### src/rtl/keypad_debouncer.sv
// keypad_debouncer: 2-FF synchroniser and per-key debounce for the 12-key pad.
// Produces a debounced level vector, one-cycle press and release pulses, and
// any-key / single-key flags.
// Optional auto-repeat of a single held key is compiled in when KEY_REPEAT_EN
// is defined. Without that macro, Kpress fires only on accepted edges.
module keypad_debouncer #(
   parameter int N_KEYS       = 12,
   parameter int CNT_W        = 16,
   parameter int DB_CYCLES    = 50000,
   parameter int REPEAT_DELAY = 25000000,
   parameter int REPEAT_RATE  = 5000000
) (
   input  logic              CLK,
   input  logic              RST,
   input  logic [N_KEYS-1:0] Kin,
   output logic [N_KEYS-1:0] Kstate,
   output logic [N_KEYS-1:0] Kpress,
   output logic [N_KEYS-1:0] Krel,
   output logic              Kany,
   output logic              Kvalid
);

   if (DB_CYCLES < 1 || DB_CYCLES > (2 ** CNT_W) - 1) begin : g_bad_db
      $error("keypad_debouncer: DB_CYCLES out of range for CNT_W");
   end
   if (REPEAT_DELAY < 1 || REPEAT_RATE < 1) begin : g_bad_rep
      $error("keypad_debouncer: REPEAT_DELAY and REPEAT_RATE must be >= 1");
   end

   localparam logic [CNT_W-1:0] CNT_LAST = CNT_W'(DB_CYCLES - 1);

   logic [N_KEYS-1:0] sync1;
   logic [N_KEYS-1:0] ks;
   logic [CNT_W-1:0]  cnt     [N_KEYS];
   logic [CNT_W-1:0]  cnt_nxt [N_KEYS];
   logic [N_KEYS-1:0] kstate_nxt;
   logic [N_KEYS-1:0] press_edge;
   logic [N_KEYS-1:0] rel_edge;
   logic [N_KEYS-1:0] press_nxt;

   // Per-key stability counter; a change is accepted after DB_CYCLES differing samples.
   always_comb begin
      kstate_nxt = Kstate;
      press_edge = '0;
      rel_edge   = '0;
      for (int unsigned i = 0; i < unsigned'(N_KEYS); i++) begin
         cnt_nxt[i] = cnt[i];
         if (ks[i] == Kstate[i]) begin
            cnt_nxt[i] = '0;
         end else if (cnt[i] == CNT_LAST) begin
            cnt_nxt[i]    = '0;
            kstate_nxt[i] = ks[i];
            press_edge[i] = ks[i];
            rel_edge[i]   = ~ks[i];
         end else begin
            cnt_nxt[i] = cnt[i] + CNT_W'(1);
         end
      end
   end

`ifdef KEY_REPEAT_EN
   localparam int REP_MAX = (REPEAT_DELAY > REPEAT_RATE) ? REPEAT_DELAY : REPEAT_RATE;
   localparam int RCNT_W  = $clog2(REP_MAX + 1);
   localparam logic [RCNT_W-1:0] DELAY_LAST = RCNT_W'(REPEAT_DELAY - 1);
   localparam logic [RCNT_W-1:0] RATE_LAST  = RCNT_W'(REPEAT_RATE - 1);

   typedef enum logic {R_DELAY, R_RATE} rep_state_t;

   rep_state_t        rstate, rstate_nxt;
   logic [RCNT_W-1:0] rcnt, rcnt_nxt;
   logic              rep_fire;

   // Repeat phase register: initial delay, then the steady repeat rate.
   always_ff @(posedge CLK) begin
      if (!RST) begin
         rstate <= R_DELAY;
         rcnt   <= '0;
      end else begin
         rstate <= rstate_nxt;
         rcnt   <= rcnt_nxt;
      end
   end

   // Repeat timing runs only while a single key is held and Kstate is unchanged.
   always_comb begin
      rstate_nxt = rstate;
      rcnt_nxt   = rcnt;
      rep_fire   = 1'b0;
      if (!Kvalid || (kstate_nxt != Kstate)) begin
         rstate_nxt = R_DELAY;
         rcnt_nxt   = '0;
      end else if (rstate == R_DELAY && rcnt == DELAY_LAST) begin
         rep_fire   = 1'b1;
         rstate_nxt = R_RATE;
         rcnt_nxt   = '0;
      end else if (rstate == R_RATE && rcnt == RATE_LAST) begin
         rep_fire   = 1'b1;
         rcnt_nxt   = '0;
      end else begin
         rcnt_nxt = rcnt + RCNT_W'(1);
      end
      press_nxt = press_edge | (rep_fire ? Kstate : '0);
   end
`else
   // Press pulses come only from accepted edges.
   always_comb begin
      press_nxt = press_edge;
   end
`endif

   // Synchroniser, debounce state and registered outputs.
   always_ff @(posedge CLK) begin
      if (!RST) begin
         sync1  <= '0;
         ks     <= '0;
         Kstate <= '0;
         Kpress <= '0;
         Krel   <= '0;
         Kany   <= 1'b0;
         Kvalid <= 1'b0;
         for (int unsigned i = 0; i < unsigned'(N_KEYS); i++) begin
            cnt[i] <= '0;
         end
      end else begin
         sync1  <= Kin;
         ks     <= sync1;
         Kstate <= kstate_nxt;
         Kpress <= press_nxt;
         Krel   <= rel_edge;
         Kany   <= |kstate_nxt;
         Kvalid <= $onehot(kstate_nxt);
         for (int unsigned i = 0; i < unsigned'(N_KEYS); i++) begin
            cnt[i] <= cnt_nxt[i];
         end
      end
   end

endmodule

### config.mk
export PLATFORM = ihp-sg13g2
export DESIGN_NAME = keypad_debouncer
export DESIGN_NICKNAME = d
export VERILOG_FILES = /design/src/rtl/keypad_debouncer.sv
export SDC_FILE = /design/constraint.sdc
export NUM_CORES = 1
export LEC_CHECK = 0
export BUFFER_PORTS_ARGS = -buffer_cell sg13g2_buf_2
export CAP_MARGIN = 20
export CORE_MARGIN = 20
export CORE_UTILIZATION = 35
export CTS_CLUSTER_DIAMETER = 150
export DETAILED_ROUTE_END_ITERATION = 16
export PLACE_DENSITY = 0.59
export REMOVE_ABC_BUFFERS = 1
export SETUP_SLACK_MARGIN = 0.02
export SLEW_MARGIN = 10
export SYNTH_ARGS = -nofsm -noshare
export SYNTH_HDL_FRONTEND = slang
export SYNTH_SLANG_ARGS = --single-unit
### constraint.sdc
create_clock -name CLK -period 1.7 [get_ports CLK]
set_input_delay 0.34 -clock CLK [delete_from_list [all_inputs] [get_ports CLK]]
set_output_delay 0.34 -clock CLK [all_outputs]
set_load 0.02 [all_outputs]
==> results of run 1 <==
-- flip-flops by register name (all words and copies together), names as in the netlist --
| register | flops |
|---|---|
| ks | 12 |
| sync1 | 12 |
| Kany | 1 |
| Krel | 12 |
| cnt | 192 |
| Kvalid | 1 |
| Kpress | 12 |
| Kstate | 12 |
-- stage by stage --
| step | power [uW] | utilization (%) | setup WS, ns |
|---|---|---|---|
| floorplan | 8300 | - | 0.0308 |
| global placement | 8360 | 40.9 | 0.0109 |
| detailed placement | 8360 | 40.9 | -0.00171 |
| CTS | 13200 | 43.9 | 0.0146 |
| global route | 13500 | 44.3 | -0.0642 |
| finish | 13100 | 44.3 | 0.0315 |
-- power groups by stage --
stage / Clock [uW] / Sequential, uW / Combinational (uW)
after detailed placement: 0 / 8210 / 144
after floorplan: 0 / 8210 / 93.9
after global placement: 0 / 8210 / 144
final: 4800 / 8150 / 149
after global routing: 5140 / 8150 / 180
after CTS: 4930 / 8150 / 144
-- final timing paths --
| check | endpoint | from | cells past startpoint |
|---|---|---|---|
| max | Kvalid | cnt[1][48] | 9 |
| min | sync1[11] | Kin[11] | 2 |
| max reg2reg | Kvalid | cnt[1][48] | 9 |
| min reg2reg | ks[6] | sync1[6] | 1 |
-- layout by cell type (no fill, tap or decap), types with 9 or more instances in the layout --
master    netlist  layout
xnor2_1       104     104
or2_1          12      12
nand2b_1       16      14
tiehi           1     254
nand2_1        90      90
and4_1         10       9
nand3_1        57      57
buf_2           0      53
buf_8           0      10
mux2_1          9       9
inv_1          48      48
and3_1          9       9
buf_16          1      32
buf_1          30     131
nand4_1        12      12
nor2_1        219     216
nor4_1         21      14
nor3_1         40      35
and2_1         54      52
xor2_1         94      94
dfrbpq_1      254     252
-- per-layer routing --
metal   routed length (microns)  vias up
Metal5                        5        -
Metal4                      328        2
Metal1                        -     4396
Metal3                    12200       51
Metal2                    16200     3037
-- cells by family (layout without fill, tap and decap cells) --
logic type / Yosys count / count (layout) / share of synthesized area (%)
flops: 254 / 254 / 59.8
other cells: 1 / 254 / 0.0349
compound gates: 7 / 7 / 0.384
mux: 14 / 14 / 1.27
xor+xnor: 198 / 198 / 13.8
simple gates: 550 / 550 / 22.1
buf+inv: 79 / 276 / 2.52
-- area by class of cell --
type / count / area (sq um)
Clock buffer: 41 / 1660
Clock inverter: 1 / 7.26
Fill cell: 3445 / 32300
Inverter: 48 / 261
Multi-Input combinational cell: 769 / 7960
Sequential cell: 254 / 12400
Tie cell: 254 / 1840
Timing Repair Buffer: 186 / 1470
-- worst max-delay path, delay by kind of cell (launching register included) --
family / cells / cell delay (ns)
DFF: 1 / 0.18
AOI/OAI and AO/OA: 1 / 0.13
muxes: 2 / 0.38
and+or+nand+nor: 3 / 0.44
xor gates and xnor gates: 3 / 0.38
-- repair_timing --
item	CTS	global route
resized for setup	3	22
cloned	0	0
endpoints found under the hold margin	0	0
endpoints found under the setup margin	2	10
hold buffers	0	0
pin swaps	3	16
setup buffers	3	15
==> run_results.csv, run 1 <==
group,metric,value,unit
floorplan,fp.coreArea,58000,sq um
worst_setup_path,worstPathMaxFanout,3,
power,cellPowerDensity,511,nW/um^2
power,cellInternalPower,11300,uW
power,share_comb_of_total_power,1.1,%
sta,fin_crit_sh,98.1,%
sta,drv_fanout,0,
synth,synth-seq-cells,254,
grt,grt_usage,4.81,%
floorplan,initial_utilization,35.9,%
clocking,root_buffer,"buf_8",
placed_design,dp.cells,1493,
grt,antenna_found_initial,0,
grt,first_global_vias,8039,
placed_design,dp_hpwl,21700,microns
floorplan,die_area,80500,sq um
clocking,clk_pin_slew,0.03,ns
power,sw_frac_of_total,13.8,%
grt,use_metal4,0.0374,%
power,leakage,2.13,uW
sta,maxSlewHeadroom,89.4,%
grt,grt.busiest_layer,"Metal2",
synth,synth_seq_area_share,59.8,%
synth,synth_top_area_share,59.8,%
detailed_routing,post_drt_via_cell_ratio,4.82,
synth,yosysWarnings,1,
worst_setup_path,cp_cell_sequence,"and3_2, and2_2, nand4_1, mux2_2, xor2_1, xnor2_1, xnor2_1, mux2_1, a221oi_1",
placed_design,port_buffers,51,
placed_design,gp_congestion,0.477,
synth,synth.distinct_cells,31,
power,vdd_drop_max,14.0,mV
sta,finalHoldViolations,0,
detailed_routing,drt_pass1_iterations,4,
sta,fmax,0.599,GHz
synth,avgSynthCellArea,18.9,sq um
worst_setup_path,crit_required,1.85,ns
clocking,clock_path_buffers,3,
clocking,numCtsBuffers,41,
detailed_routing,drc,0,
floorplan,die_w,284,microns
power,switching_power,1800,uW
placed_design,place_area,23700,sq um
detailed_routing,wire_per_inst,18.5,microns
detailed_routing,vias,7486,
worst_setup_path,cpMostUsedCell,"xnor2_1",
final_layout,area_growth,23.4,%
grt,grt_use_metal2,11.7,%
synth,yosys.area.top_type,"dfrbpq_1",
grt,use_metal3,7.88,%
final_layout,nets,1568,
sta,slew_violations,0,
job,drv_cap,0,
sta,fin_skew,0.00558,ns
floorplan,die_h,284,microns
clocking,clkSinkCount,254,
worst_setup_path,start_kind,"register",
clocking,htreeDepth,3,
worst_setup_path,slowest_stage,"mux2_2",
sta,fin_tns_setup,0,ns
synth,synth.most_common_cell,"dfrbpq_1",
floorplan,rows,63,
final_layout,n_antenna_cell,0,
sta,tightest_slew,0.266,ns
sta,finalSetupViolCount,0,
clocking,clk_latency,0.29,ns
grt,grt_max_degree,9,
power,pwr-share-clk,36.6,%
worst_setup_path,worst_setup_path_end_kind,"register",
sta,rsz0062_at_grt,"yes",
sta,whs,0.203,ns
grt,grt_pass1_wl,47300,microns
power,pwr-share-seq,62.2,%
outcome,status,"completed",
final_layout,fin_area,25700,sq um
worst_setup_path,r2r_setup_slack,0.03,ns
synth,synth_area_leaders,"dfrbpq_1, nor2_1, xnor2_1, xor2_1, nand2_1",
final_layout,layout-drive-gt1-share,8.50,%
sta,min_period,1.67,ns
synth,synth.cells.most_frequent,"dfrbpq_1, nor2_1, xnor2_1",
floorplan,taps,0,
min_path,hold_class,"input pin to register",
worst_setup_path,worstSetupPathType,"register to register",
synth,synth_area,20800,sq um
synth,ys.flop_type,"dfrbpq_1",
detailed_routing,antenna_left,0,
grt,grt-ovfl-total,0,
worst_setup_path,slowest_delay,0.20,ns
clocking,cts_tree,"done",
synth,synth_cells,1103,
worst_setup_path,crit_arrival,1.82,ns
detailed_routing,drt-total-wl,28700,microns
final_layout,layout.cells.non_filler,1553,
floorplan,io_pins,52,
detailed_routing,drt_iter0_drc,184,
No activity file was read; power rests on OpenSTA's default activity.
==> run 2: changes to the inputs <==
- PLACE_DENSITY: 0.59 -> 0.58
==> run 2 against run 1 <==
Net effect:
- the flow now finishes with violations (setup timing)
- count of clock-buffer cells in the layout is the same
- sequential cell count unchanged
- fmax decreased by 3.3%
- setup slack got worse by 0.056 ns
- wire length is 0.78% lower
- highest routed layer is now Metal4
==> run_results.csv, run 2 (synthesis results as in run 1) <==
group,metric,value,unit
outcome,status,"complete, but fails checks",
outcome,failed_checks,"setup timing",
grt,antenna_found_initial,0,
power,vdd_drop_max,6.27,mV
final_layout,nFillCells,3455,
floorplan,rows,63,
worst_setup_path,worst_setup_path_end_kind,"register",
placed_design,port_buffers,51,
clocking,clk_latency,0.29,ns
job,drv_cap,0,
detailed_routing,drt_pass1_iterations,4,
sta,fin_crit_sh,101,%
worst_setup_path,crit_arrival,1.86,ns
detailed_routing,routed-wl-metal4,131,microns
placed_design,gp_congestion,0.483,
detailed_routing,drc,0,
sta,finalSetupViolCount,1,
worst_setup_path,start_kind,"register",
detailed_routing,antenna_left,0,
floorplan,die_w,284,microns
final_layout,n_antenna_cell,0,
detailed_routing,wl_metal3,12500,microns
power,finalPower,13100,uW
clocking,clkSinkCount,254,
grt,grt_usage,4.65,%
final_layout,area_growth,22.9,%
floorplan,die_h,284,microns
grt,grt_max_degree,9,
final_layout,final_cell_mix,"tiehi, dfrbpq_1, nor2_1",
sta,layout_setup_ws,-0.0248,ns
floorplan,io_pins,52,
worst_setup_path,worstSetupPathType,"register to register",
final_layout,layout-drive-gt1-share,8.44,%
sta,fin_skew,0.00681,ns
final_layout,largest_reg_flops,192,
floorplan,initial_utilization,35.9,%
sta,whs,0.205,ns
power,cellPowerDensity,512,nW/um^2
clocking,root_buffer,"buf_8",
detailed_routing,post_drt_via_cell_ratio,4.82,
power,leakage,2.13,uW
sta,rsz0062_at_grt,"yes",
sta,finalHoldViolations,0,
clocking,htreeDepth,3,
sta,tightest_slew,0.225,ns
clocking,postCtsHoldBufs,0,
worst_setup_path,crit_required,1.84,ns
detailed_routing,vias,7424,
grt,grt-ovfl-total,0,
clocking,clk_pin_slew,0.03,ns
detailed_routing,drt-total-wl,28500,microns
sta,maxSlewHeadroom,91.0,%
final_layout,final_common_cell,"tiehi",
final_layout,nets,1555,
placed_design,dp_hpwl,21300,microns
min_path,hold_class,"input pin to register",
sta,slew_violations,0,
worst_setup_path,worstPathMaxFanout,3,
sta,min_period,1.72,ns
floorplan,fp.coreArea,58000,sq um
clocking,clock_path_buffers,3,
floorplan,taps,0,
final_layout,top_register,"cnt",
detailed_routing,wl_metal2,15800,microns
floorplan,die_area,80500,sq um
detailed_routing,wire_per_inst,18.5,microns
sta,drv_fanout,0,
grt,first_global_vias,7880,
sta,fmax,0.580,GHz
grt,grt_pass1_wl,46000,microns
detailed_routing,drt_iter0_drc,177,
clocking,numCtsBuffers,41,
clocking,cts_tree,"done",
-- run 2: what timing repair did --
| item | CTS | global route |
|---|---|---|
| pin swaps | 7 | 15 |
| gates resized for setup | 3 | 19 |
| endpoints found under the setup margin | 1 | 10 |
| setup buffers | 7 | 9 |
-- run 2: cell type report --
| cell class | count | area (sq um) | share of cell area, % |
|---|---|---|---|
| inverters | 48 | 261 | 1.02 |
| flip-flops and latches | 254 | 12400 | 48.7 |
| multi-input cells | 769 | 7970 | 31.2 |
| clock buffers | 41 | 1660 | 6.51 |
| tie cells | 254 | 1840 | 7.21 |
| clock inverters | 1 | 7.26 | 0.0284 |
| repair buffers | 173 | 1370 | 5.35 |
-- run 2: worst max-delay path, cell delays in order, from the launching register on --
cell and delay [ns]:
dfrbpq_1 0.19, and3_2 0.16, and2_2 0.12, nand4_1 0.17, mux2_2 0.21, xor2_1 0.15, xnor2_1 0.12, xnor2_1 0.14
mux2_1 0.19, a221oi_1 0.13
-- run 2: metrics by stage --
stage	utilization [%]	instance area, sq um	setup WS [ns]	setup TNS [ns]	std cells
after floorplan	-	22400	0.0308	0	1325
after global placement	40.8	23600	0.0217	0	1482
after detailed placement	40.8	23600	-0.0331	-0.0331	1482
after CTS	43.8	25400	0.00403	0	1531
after global routing	44.1	25600	-0.115	-0.115	1540
final	44.1	25600	-0.0248	-0.0248	1540
-- run 2: worst paths after layout --
check | to | start | slack [ns] | cells past startpoint
hold reg to reg | ks[2] | sync1[2] | 0.26 | 1
setup reg to reg | Kvalid | cnt[1][49] | -0.02 | 9
hold / removal | sync1[11] | Kin[11] | 0.20 | 2
setup / recovery | Kvalid | cnt[1][49] | -0.02 | 9
-- run 2: power breakdown --
part | switching [uW] | internal (uW) | total [uW]
combinational | 111 | 36.0 | 147
sequential | 15.4 | 8130 | 8150
clock | 1670 | 3120 | 4800
-- run 2: per-layer routing --
layer,track usage (%),vias up,part of all wire [%]
Metal5,0,-,0
Metal4,0,0,0.46
Metal3,7.82,27,44
Metal2,11.1,3037,56
Metal1,-,4360,-
